==> src/rtl/ysyx_22040895_wbu_pkg.sv <==
// Shared widths and write-back source encodings for the write-back unit.
package ysyx_22040895_wbu_pkg;

    localparam int ysyx_22040895_RegBus     = 64;
    localparam int ysyx_22040895_RegAddrBus = 5;
    localparam int ysyx_22040895_RegNum     = 32;

    localparam logic ysyx_22040895_WriteEnable = 1'b1;

    typedef enum logic {
        WB_SRC_EXU = 1'b0,
        WB_SRC_LSU = 1'b1
    } wb_src_e;

    localparam wb_src_e ysyx_22040895_WbSrcLsu = WB_SRC_LSU;
    localparam wb_src_e ysyx_22040895_WbSrcExu = WB_SRC_EXU;

endpackage

==> src/rtl/ysyx_22040895_wbu_scoreboard.sv <==
// Per-register pending scoreboard: tracks in-flight writes, raises the
// RAW/WAW hazard stall toward decode and flags results nobody was waiting for.
module ysyx_22040895_scoreboard
    import ysyx_22040895_wbu_pkg::*;
#(
    parameter int ADDR_W = ysyx_22040895_RegAddrBus
) (
    input  logic                            clk,
    input  logic                            rst,
    input  logic                            issue_valid_i,
    input  logic                            issue_we_i,
    input  logic [ADDR_W-1:0]               issue_rd_i,
    input  logic                            issue_rs1_en_i,
    input  logic [ADDR_W-1:0]               issue_rs1_i,
    input  logic                            issue_rs2_en_i,
    input  logic [ADDR_W-1:0]               issue_rs2_i,
    input  logic                            clr_en_i,
    input  logic [ADDR_W-1:0]               clr_addr_i,
    input  logic                            acc_valid_i,
    input  logic [ADDR_W-1:0]               acc_rd_i,
    output logic                            stall_o,
    output logic [ysyx_22040895_RegNum-1:0] pending_o,
    output logic                            err_o
);

    logic [ysyx_22040895_RegNum-1:0] pending_q, pending_d;
    logic                            err_q, err_d;
    logic                            issue_fire;

    // Hazard compare: any used source or the destination still in flight.
    always_comb begin
        stall_o = issue_valid_i &&
                  ((issue_rs1_en_i && pending_q[issue_rs1_i]) ||
                   (issue_rs2_en_i && pending_q[issue_rs2_i]) ||
                   (issue_we_i     && pending_q[issue_rd_i]));
        issue_fire = issue_valid_i && !stall_o;
    end

    // Next scoreboard state; set is applied after clear so set wins on a collision.
    always_comb begin
        pending_d = pending_q;
        err_d     = err_q;
        if (clr_en_i) begin
            pending_d[clr_addr_i] = 1'b0;
        end
        if (issue_fire && issue_we_i && (issue_rd_i != '0)) begin
            pending_d[issue_rd_i] = 1'b1;
        end
        pending_d[0] = 1'b0;
        if (acc_valid_i && (acc_rd_i != '0) && !pending_q[acc_rd_i]) begin
            err_d = 1'b1;
        end
    end

    // Scoreboard and sticky error registers.
    always_ff @(posedge clk or negedge rst) begin
        if (!rst) begin
            pending_q <= '0;
            err_q     <= 1'b0;
        end else begin
            pending_q <= pending_d;
            err_q     <= err_d;
        end
    end

    assign pending_o = pending_q;
    assign err_o     = err_q;

endmodule

==> src/rtl/ysyx_22040895_wbu.sv <==
// Write-back unit: LSU-priority arbiter between EXU and LSU results feeding
// one registered register-file write port, plus the hazard scoreboard.
module ysyx_22040895_wbu
    import ysyx_22040895_wbu_pkg::*;
#(
    parameter int REG_W  = ysyx_22040895_RegBus,
    parameter int ADDR_W = ysyx_22040895_RegAddrBus
) (
    input  logic                            clk,
    input  logic                            rst,
    input  logic                            issue_valid_i,
    input  logic                            issue_we_i,
    input  logic [ADDR_W-1:0]               issue_rd_i,
    input  logic                            issue_rs1_en_i,
    input  logic                            issue_rs2_en_i,
    input  logic [ADDR_W-1:0]               issue_rs1_i,
    input  logic [ADDR_W-1:0]               issue_rs2_i,
    output logic                            stall_o,
    input  logic                            exu_valid_i,
    output logic                            exu_ready_o,
    input  logic [ADDR_W-1:0]               exu_rd_i,
    input  logic [REG_W-1:0]                exu_data_i,
    input  logic                            lsu_valid_i,
    output logic                            lsu_ready_o,
    input  logic [ADDR_W-1:0]               lsu_rd_i,
    input  logic [REG_W-1:0]                lsu_data_i,
    output logic                            we_o,
    output logic [ADDR_W-1:0]               waddr_o,
    output logic [REG_W-1:0]                wdata_o,
    output logic [ysyx_22040895_RegNum-1:0] pending_o,
    output logic                            err_o
);

    wb_src_e           src_sel;
    logic              acc_valid;
    logic [ADDR_W-1:0] acc_rd;
    logic [REG_W-1:0]  acc_data;
    logic              we_q, we_d;
    logic [ADDR_W-1:0] waddr_q, waddr_d;
    logic [REG_W-1:0]  wdata_q, wdata_d;

    // Fixed-priority arbitration: LSU always wins; nothing is accepted in reset.
    always_comb begin
        lsu_ready_o = rst;
        exu_ready_o = rst && !lsu_valid_i;
        src_sel     = lsu_valid_i ? ysyx_22040895_WbSrcLsu : ysyx_22040895_WbSrcExu;
        acc_valid   = (lsu_valid_i && lsu_ready_o) || (exu_valid_i && exu_ready_o);
        acc_rd      = (src_sel == WB_SRC_LSU) ? lsu_rd_i   : exu_rd_i;
        acc_data    = (src_sel == WB_SRC_LSU) ? lsu_data_i : exu_data_i;
    end

    // Next write-port contents; x0 results are accepted but dropped.
    always_comb begin
        we_d    = 1'b0;
        waddr_d = waddr_q;
        wdata_d = wdata_q;
        if (acc_valid && (acc_rd != '0)) begin
            we_d    = ysyx_22040895_WriteEnable;
            waddr_d = acc_rd;
            wdata_d = acc_data;
        end
    end

    // Registered write port toward the register file.
    always_ff @(posedge clk or negedge rst) begin
        if (!rst) begin
            we_q    <= 1'b0;
            waddr_q <= '0;
            wdata_q <= '0;
        end else begin
            we_q    <= we_d;
            waddr_q <= waddr_d;
            wdata_q <= wdata_d;
        end
    end

    assign we_o    = we_q;
    assign waddr_o = waddr_q;
    assign wdata_o = wdata_q;

    ysyx_22040895_scoreboard #(
        .ADDR_W (ADDR_W)
    ) u_scoreboard (
        .clk            (clk),
        .rst            (rst),
        .issue_valid_i  (issue_valid_i),
        .issue_we_i     (issue_we_i),
        .issue_rd_i     (issue_rd_i),
        .issue_rs1_en_i (issue_rs1_en_i),
        .issue_rs1_i    (issue_rs1_i),
        .issue_rs2_en_i (issue_rs2_en_i),
        .issue_rs2_i    (issue_rs2_i),
        .clr_en_i       (we_q),
        .clr_addr_i     (waddr_q),
        .acc_valid_i    (acc_valid),
        .acc_rd_i       (acc_rd),
        .stall_o        (stall_o),
        .pending_o      (pending_o),
        .err_o          (err_o)
    );

endmodule

==> config.mk <==
export PLATFORM = asap7
export DESIGN_NAME = ysyx_22040895_wbu
export DESIGN_NICKNAME = d
export VERILOG_FILES = /design/src/rtl/ysyx_22040895_wbu_pkg.sv /design/src/rtl/ysyx_22040895_wbu_scoreboard.sv /design/src/rtl/ysyx_22040895_wbu.sv
export SDC_FILE = /design/constraint.sdc
export NUM_CORES = 1
export LEC_CHECK = 0
export BUFFER_PORTS_ARGS = -buffer_cell BUFx3_ASAP7_75t_R
export CAP_MARGIN = 25
export CORE_UTILIZATION = 50
export CORNER = BC
export DETAILED_ROUTE_END_ITERATION = 12
export PLACE_DENSITY = 0.91
export SETUP_SLACK_MARGIN = 40.0
export SLEW_MARGIN = 10
export SYNTH_ARGS = -nofsm -noshare
export SYNTH_HDL_FRONTEND = slang
export SYNTH_SLANG_ARGS = --single-unit
==> constraint.sdc <==
# times in ps, capacitances in fF
create_clock -name clk -period 635 [get_ports clk]
set_input_delay 63.5 -clock clk [delete_from_list [all_inputs] [get_ports clk]]
set_output_delay 63.5 -clock clk [all_outputs]
set_load 1 [all_outputs]
==> run_results.csv, run 1 <==
group,metric,value,unit
die,num_io_pins,267,
route,dr_wl_m4,462,um
sta,hold_viol,0,
synthesis,synth_top_area_cell,"DFFASRHQNx1",
clocking,cts.sinks,102,
synthesis,yosysWarnings,1,
clocking,clkLatencyLatePin,51,ps
sta,setup_tns,0,ps
synthesis,synth_cell_types,30,
placed_design,preCtsSetupSlack,259,ps
clocking,htreeDepth,3,
grt,grt_pass1_wl,4.32,mm
grt,gr-total-overflow,0,
sta,worst_clock_skew,3.47,ps
die,die_width,16.5,um
grt,grt_max_degree,72,
synthesis,synthCells,859,
grt,grt_use_total,12.8,%
clocking,root_buffer,"BUFx4",
clocking,cts_tree,"done",
clocking,cts_resized,0,
sta,post-route-period-util,61.1,%
clocking,cts_setup_buffers,0,
synthesis,synth_top_area_share,36.9,%
route,drt_iter0_markers,330,
clocking,cts_hold_buf,0,
die,num_rows,53,
synthesis,ys_async_sr_fraction,100,%
pwr,p_total,747,uW
hold_path,holdCritPathClass,"primary input to asynchronous set/reset pin",
route,dr.pass1.iters,4,
synthesis,ys_top_cells_by_area,"DFFASRHQNx1 37%, OA211x2 13%, NAND2x1 10%, AOI21x1 8.7%, INVx1 7.8%",
route,wl_m3,1.40,mm
finish,final_nets,1344,
finish,num_antenna_cells,0,
sta,worst_slew_pin_slew,187,ps
run_status,status,"finished, final reports clean",
route,wl_per_cell,2.24,um
route,totalWireLength,2.89,mm
finish,area_delta_synth_final,27.2,%
grt,grt_pass1_vias,8491,
route,ant_nets,0,
run,maxCapViolCount,0,
sta,rsz0062_at_grt,"no",
finish,fill_cells,1029,
clocking,cts_buffer_depth,2,
die,start_util,50.8,%
route,drcViolationCount,0,
die,die_height,16.5,um
clocking,clk_pin_slew_worst_paths,23,ps
route,num_vias,9289,
route,vias_per_cell,7.18,
pwr,ir_worst_vdd,1660,uV
sta,period_minus_slack,388,ps
sta,max_slew_margin,41.4,%
worst_setup_path,crit_arrival,324,ps
route,drt-m2-wl,819,um
synthesis,synth_ff_type,"DFFASRHQNx1",
pwr,power.static_leakage,0.0712,uW
sta,setup_viol,0,
worst_setup_path,cp-end-kind,"output pin",
finish,postLayoutCoreUtil,64.6,%
synthesis,yosysSeqAreaShare,36.9,%
synthesis,ys_ff_latch,102,
sta,timing.final.ws_setup,247,ps
placed_design,gp_congestion,0.631,
worst_setup_path,cp_max_fo,69,
sta,slew_violations,0,
worst_setup_path,crit_required,572,ps
placed_design,portBuffers,265,
worst_setup_path,worst-setup-path-type,"primary input to output pin",
die,design.core.area,206,um^2
sta,fmaxAchievable,2580,MHz
clocking,cts_buffers,9,
finish,drive_gt1_share,40.0,%
placed_design,dp_hpwl,2.24,mm
worst_setup_path,cp-start-kind,"primary input",
synthesis,syn_area,105,um^2
pwr,power_density,5610,nW/um^2
die,dieArea,271,um^2
synthesis,synth.avg_cell_area,0.122,um^2
==> where the power goes <==
part | internal [uW] | switching (uW)
combinational | 163 | 145
sequential | 252 | 48.6
clock | 49.7 | 88.5
total | 465 | 282
==> cells by family (layout without fill, tap and decap cells) <==
family          Yosys count  count (layout)  share of synthesized area, %
buf+inv                 245             473                          12.2
compound gates          302             302                          33.2
simple gates            208             208                          17.6
flops                   102             102                          36.9
other cells               2             103                        0.0835
==> cell usage after synthesis (all sizes together), types with 2 or more instances <==
cell and number:
OAI21 3, INV 189, OR2 4, OR3 15, DFFASRHQN 102, AOI211 14, OR4 6, NOR2 3
AO221 2, OA211 120, AO32 15, AND3 25, AO21 37, BUF 56, AOI21 78, AND2 32
OA21 30, NAND2 121
==> flip-flops by register name, indices dropped and copies added (netlist names) <==
register                count
wdata_o                    64
u_scoreboard.err_o          1
u_scoreboard.pending_o     31
we_o                        1
waddr_o                     5
==> cell type report <==
class                           instances  area (um^2)  area share, %
Clock inverter                          5        0.714          0.536
Timing Repair Buffer                  268         23.5           17.6
Multi-Input combinational cell        510         53.2           40.0
Tie cell                              103         4.51           3.38
Clock buffer                           11         1.17          0.875
Tap cell                              106         3.09           2.32
Inverter                              189         8.34           6.26
Sequential cell                       102         38.7           29.0
==> worst max-delay path, cell delays in order <==
cell and delay, ps:
BUFx3 24, INVx3 45, BUFx3 67, AND2x2 41
BUFx3 14
==> layer usage <==
| layer | global-route usage (%) | vias to the layer above | share of wire (%) |
|---|---|---|---|
| M7 | 0 | - | 0 |
| M6 | 0 | 0 | 0 |
| M5 | 6.10 | 0 | 7.5 |
| M4 | 6.50 | 201 | 16 |
| M3 | 24.6 | 841 | 48 |
| M2 | 25.9 | 4839 | 28 |
| M1 | - | 3408 | - |
==> cell usage in the layout (no fill, tap or decap), types with 2 or more instances in the layout <==
master	instances
AOI21x1	78
NOR2x1	3
INVx3	3
BUFx4	9
OAI21x1	3
OR3x1	15
NAND2x1	121
AO32x1	15
TIEHIx1	102
AO21x1	37
AND3x1	25
BUFx3	267
OA21x2	30
AOI211x1	14
AO221x1	2
OR4x1	6
OR2x2	4
INVx1	186
DFFASRHQNx1	102
INVx5	2
AND2x2	32
OA211x2	120
==> worst paths after layout <==
| path | depth (start not counted) | slack [ps] | startpoint | end |
|---|---|---|---|---|
| worst max register to register | 7 | 337 | u_scoreboard.pending_o[3] | u_scoreboard.pending_o[20] |
| max in group asynchronous | 2 | 491 | rst | wdata_o[8] |
| worst max-delay path | 5 | 247 | lsu_valid_i | exu_ready_o |
| worst min-delay path | 1 | 16 | rst | u_scoreboard.pending_o[15] |
| min in group clk | 4 | 33 | lsu_data_i[38] | wdata_o[38] |
| worst min register to register | 1 | 38 | u_scoreboard.err_o | u_scoreboard.err_o |
==> stage by stage <==
| stage | cell area (um^2) | hold WS [ps] | cells |
|---|---|---|---|
| finish | 133 | 16.4 | 1294 |
| CTS | 133 | 22.0 | 1294 |
| floorplan | 109 | 35.6 | 960 |
| detailed placement | 131 | 37.2 | 1278 |
| global placement | 131 | 37.1 | 1278 |
| global route | 133 | 13.9 | 1294 |
Note: power is estimated with default switching activity, not from simulation.
==> run 2: changes to the inputs <==
==> constraint.sdc (replaced) <==
# times in ps, capacitances in fF
create_clock -name clk -period 385 [get_ports clk]
set_input_delay 38.5 -clock clk [delete_from_list [all_inputs] [get_ports clk]]
set_output_delay 38.5 -clock clk [all_outputs]
set_load 1 [all_outputs]
==> run_results.csv, run 2 (synthesis gave the netlist of run 1 again) <==
group,metric,value,unit
run_status,status,"finished, final reports clean",
placed_design,dp_hpwl,2.24,mm
pwr,power.static_leakage,0.0715,uW
clocking,clk_pin_slew_worst_paths,24,ps
clocking,root_buffer,"BUFx4",
finish,final_nets,1346,
clocking,clkLatencyLatePin,51,ps
clocking,cts_tree,"done",
grt,grt_use_total,12.8,%
finish,drive_gt1_share,40.1,%
grt,grt_max_degree,95,
pwr,ir_worst_vdd,3650,uV
finish,finish.instance_area,134,um^2
worst_setup_path,worst-setup-path-type,"register to output pin",
clocking,cts_buffers,9,
route,ant_nets,0,
finish,postLayoutCoreUtil,64.7,%
pwr,power_density,9330,nW/um^2
worst_setup_path,path_buf_inv,1,
finish,area_delta_synth_final,27.5,%
sta,rsz0062_at_grt,"no",
finish,largest_register_ffs,64,
sta,whs,3.02,ps
clocking,cts_resized,0,
finish,fill_cells,1046,
sta,post-route-period-util,82.5,%
die,die_width,16.5,um
clocking,htreeDepth,3,
route,top_layer,"M7",
die,num_io_pins,267,
die,start_util,50.8,%
run,maxCapViolCount,0,
worst_setup_path,path_cells,"AND2x2 > AO21x1 > OA211x2 > OA33x2 > AOI221x1 > OR2x2 > OA21x2 > BUFx3",
worst_setup_path,crit_required,347,ps
grt,grt_pass1_vias,8675,
worst_setup_path,cp_max_fo,6,
route,drt_iter0_markers,283,
route,wl_m3,1.40,mm
route,drcViolationCount,0,
sta,fmaxAchievable,3150,MHz
finish,layout_common_cells,"268 x BUFx3, 186 x INVx1, 121 x NAND2x1",
route,totalWireLength,2.91,mm
die,design.core.area,206,um^2
grt,grt_pass1_wl,4.34,mm
sta,hold_viol,0,
finish,instances_no_fill,1296,
grt,gr-total-overflow,0,
sta,worst_clock_skew,4.05,ps
worst_setup_path,critical_path.max_stage_delay,69,ps
sta,worst_slew_pin_slew,191,ps
die,dieArea,271,um^2
worst_setup_path,cpMaxStageDelayCell,"DFFASRHQNx1",
clocking,cts.sinks,102,
placed_design,dp.cells,1280,
sta,period_minus_slack,318,ps
route,dr_wl_m4,476,um
worst_setup_path,cp-start-kind,"register",
worst_setup_path,crit_family,"compound AO/OA/AOI/OAI gates",
route,vias_per_cell,7.21,
finish,final_common_cell,"BUFx3",
sta,setup_tns,0,ps
die,num_rows,53,
sta,setup_viol,0,
placed_design,gp_congestion,0.629,
route,drt-m2-wl,831,um
hold_path,holdCritPathClass,"primary input to asynchronous set/reset pin",
clocking,cts_hold_buf,0,
finish,num_antenna_cells,0,
die,die_height,16.5,um
clocking,cts_buffer_depth,2,
sta,max_slew_margin,40.2,%
sta,slew_violations,0,
placed_design,place_area,132,um^2
route,dr.pass1.iters,6,
clocking,cts_setup_buffers,0,
placed_design,portBuffers,265,
worst_setup_path,crit_arrival,279,ps
route,num_vias,9341,
route,wl_per_cell,2.24,um
worst_setup_path,cp-end-kind,"output pin",
-- run 2: cell count changes in the layout (fill, tap and decap cells not counted), sizes merged --
cell / delta
BUF: +1
INV: +1
-- run 2: cell type report --
class	count	area [um^2]	share of cell area, %
multi-input combinational	510	53.2	39.9
sequential	102	38.7	28.9
timing repair buffer	270	23.7	17.8
inverter	189	8.34	6.24
tie	103	4.51	3.37
tap	106	3.09	2.31
clock buffer	10	1.15	0.862
clock inverter	6	0.846	0.633
-- run 2: final timing paths --
check / cells past startpoint / slack, ps / to / start
max: 8 / 67 / stall_o / u_scoreboard.pending_o[3]
min in group clk: 4 / 7 / wdata_o[38] / lsu_data_i[38]
min: 1 / 3 / u_scoreboard.pending_o[30] / rst
max in group asynchronous: 2 / 274 / wdata_o[6] / rst
max reg2reg: 7 / 87 / u_scoreboard.pending_o[23] / u_scoreboard.pending_o[3]
min reg2reg: 1 / 37 / u_scoreboard.err_o / u_scoreboard.err_o
-- run 2: power breakdown --
group | leakage, uW | internal (uW) | total, uW | switching [uW]
combinational | 0.0582 | 269 | 510 | 241
clock | 0.00142 | 87.8 | 240 | 153
sequential | 0.0119 | 416 | 496 | 80.3
-- run 2: stage by stage --
step	total power (uW)	setup WS (ps)
2_1_floorplan	799	149
3_3_place_gp	1000	84.2
3_5_place_dp	1010	82.9
4_1_cts	1240	67.8
5_1_grt	1280	60.7
6_report	1250	67.5
-- run 2: metal layers --
layer,up-vias,GRT usage (%)
M7,-,0.128
M6,2,0.0236
M5,6,5.60
M4,195,6.21
M3,916,25.4
M2,4810,25.7
M1,3412,-
==> run 3: changes to the inputs <==
--- a/config.mk
+++ b/config.mk
@@ -7,7 +7,7 @@
 export LEC_CHECK = 0
 export BUFFER_PORTS_ARGS = -buffer_cell BUFx3_ASAP7_75t_R
 export CAP_MARGIN = 25
-export CORE_UTILIZATION = 50
+export CORE_UTILIZATION = 48
 export CORNER = BC
 export DETAILED_ROUTE_END_ITERATION = 12
 export PLACE_DENSITY = 0.91
==> constraint.sdc (replaced) <==
# times in ps, capacitances in fF
create_clock -name clk -period 290 [get_ports clk]
set_input_delay 29 -clock clk [delete_from_list [all_inputs] [get_ports clk]]
set_output_delay 29 -clock clk [all_outputs]
set_load 1 [all_outputs]
==> run_results.csv, run 3 (synthesis gave the netlist of run 1 again) <==
group,metric,value,unit
run_status,status,"complete, but fails checks",
run_status,violations,"negative setup slack",
finish,final_nets,1501,
die,start_util,48.7,%
clocking,htreeDepth,3,
placed_design,dp.cells,1289,
clocking,clk_pin_slew_worst_paths,26,ps
pwr,power_density,11900,nW/um^2
route,vias_per_cell,7.26,
sta,post-route-period-util,102,%
sta,max_slew_margin,36.7,%
worst_setup_path,crit_required,261,ps
placed_design,gp_congestion,0.640,
pwr,p_switching,676,uW
worst_setup_path,critical_path.max_stage_delay,60,ps
sta,worst_clock_skew,4.80,ps
finish,seq_area,38.7,um^2
sta,period_minus_slack,295,ps
worst_setup_path,cpMaxStageDelayCell,"DFFASRHQNx1",
placed_design,dp_hpwl,2.21,mm
worst_setup_path,cp_max_fo,5,
clocking,cts_buffer_depth,2,
worst_setup_path,r2r_cells,9,
pwr,ir_worst_vdd,4210,uV
worst_setup_path,cp-startpoint,"u_scoreboard.pending_o[3]",
route,drcViolationCount,0,
worst_setup_path,r2r_start,"u_scoreboard.pending_o[3]",
finish,layout_common_cells,"290 x BUFx3, 186 x INVx1, 127 x BUFx2",
grt,gr-total-overflow,0,
finish,fill_cells,950,
worst_setup_path,cp-start-kind,"register",
sta,slew_violations,0,
worst_setup_path,worst-setup-path-type,"register to output pin",
finish,postLayoutCoreUtil,68.2,%
sta,fmaxAchievable,3390,MHz
finish,final_common_cell,"BUFx3",
worst_setup_path,endpoint,"stall_o",
clocking,cts.sinks,102,
die,num_io_pins,267,
pwr,p_int,1070,uW
pwr,pwr-share-comb,44.3,%
pwr,p_seq_share,37.2,%
grt,grt_pass1_wl,4.89,mm
route,dr.pass1.iters,5,
clocking,cts_tree,"done",
die,die_width,16.8,um
route,totalWireLength,3.30,mm
route,drt_iter0_markers,342,
sta,setup_viol,1,
placed_design,portBuffers,265,
pwr,power.share.switching,38.7,%
sta,hold_viol,0,
pwr,power.static_leakage,0.0808,uW
grt,grt_pass1_vias,9566,
worst_setup_path,crit_arrival,266,ps
route,wl_per_cell,2.27,um
pwr,clockPowerShare,18.5,%
die,num_rows,54,
finish,num_antenna_cells,0,
worst_setup_path,reg2reg_slack,33,ps
sta,timing.final.ws_setup,-5.04,ps
worst_setup_path,r2r_end,"u_scoreboard.pending_o[14]",
route,ant_nets,0,
hold_path,holdCritPathClass,"primary input to asynchronous set/reset pin",
clocking,root_buffer,"BUFx4",
finish,area_delta_synth_final,40.0,%
finish,instances_no_fill,1453,
sta,rsz0062_at_grt,"yes",
finish,finish.instance_area,147,um^2
finish,largest_register_ffs,64,
grt,grt_use_total,13.6,%
worst_setup_path,cp-end-kind,"output pin",
worst_setup_path,path_cells,"AND2x2 > AO21x1 > OA211x2 > OA33x2 > AOI221x1 > OR2x2 > OA21x2 > BUFx3",
finish,drive_gt1_share,47.1,%
sta,worst_slew_pin_slew,202,ps
run,maxCapViolCount,0,
die,dieArea,281,um^2
clocking,clkLatencyLatePin,52,ps
clocking,cts_buffers,9,
die,design.core.area,215,um^2
die,die_height,16.8,um
finish,multi_input_area,53.4,um^2
route,num_vias,10500,
placed_design,place_area,132,um^2
grt,grt_max_degree,83,
run 3: cell count changes in the layout (fill, tap and decap cells not counted), moves of 2 or more:
cell          before  now
BUFx2              0  127
BUFx3            268  290
BUFx6f             2    8
CKINVDCx6p67       1    3
INVx5              4    2
run 3: timing repair:
action	CTS	global route
gates cloned	0	3
endpoints found under the hold margin	62	5
gates resized for setup	1	14
setup buffers	6	12
hold buffers	121	6
pin swaps	5	14
setup endpoints to repair	31	78
run 3: worst max-delay path, delay by kind of cell, from the launching register on:
| kind | cells | cell delay, ps |
|---|---|---|
| AND/OR/NAND/NOR | 2 | 44 |
| AO/OA/AOI/OAI | 5 | 97 |
| flip-flops | 1 | 60 |
| buffers and inverters | 1 | 12 |
run 3: metrics by stage:
stage	hold WS (ps)	setup TNS (ps)	power, uW	worst slack (ps)
global route	0.316	-9.65	1790	-9.65
global placement	37.2	0	1330	12.0
detailed placement	38.9	0	1340	7.37
finish	1.88	-5.04	1750	-5.04
floorplan	12.1	0	1060	63.1
CTS	0.0660	-7.56	1710	-7.56
run 3: layer usage:
layer / share of wire (%) / routed length, um / vias up / global-route usage (%)
M1: - / - / 3721 / -
M7: 0.091 / 3 / - / 0.121
M3: 49 / 1620 / 1193 / 27.8
M6: 0 / 0 / 2 / 0
M4: 17 / 560 / 224 / 6.17
M2: 28 / 927 / 5400 / 27.5
M5: 5.7 / 188 / 4 / 5.26
run 3: cell type report:
class | count | share of cell area (%)
Multi-Input combinational cell | 510 | 36.4
Sequential cell | 102 | 26.4
Timing Repair Buffer | 425 | 24.4
Inverter | 189 | 5.71
Tie cell | 103 | 3.07
Tap cell | 108 | 2.15
Clock inverter | 7 | 1.28
Clock buffer | 9 | 0.626
run 3: power groups by stage:
stage                     Sequential [uW]  Clock (uW)  Combinational (uW)
after floorplan                       645           0                 415
after global placement                666           0                 668
after detailed placement              667           0                 675
after CTS                             650         322                 733
after global routing                  654         336                 802
final                                 650         323                 775
run 3: worst min-delay path by stage:
stage / depth (start not counted) / slack (ps) / endpoint
global placement: 1 / 37 / u_scoreboard.err_o
CTS: 4 / 0.07 / wdata_o[2]
floorplan: 0 / 12 / u_scoreboard.err_o
global route: 4 / 0.3 / wdata_o[22]
finish: 2 / 2 / wdata_o[15]
detailed placement: 1 / 39 / u_scoreboard.err_o
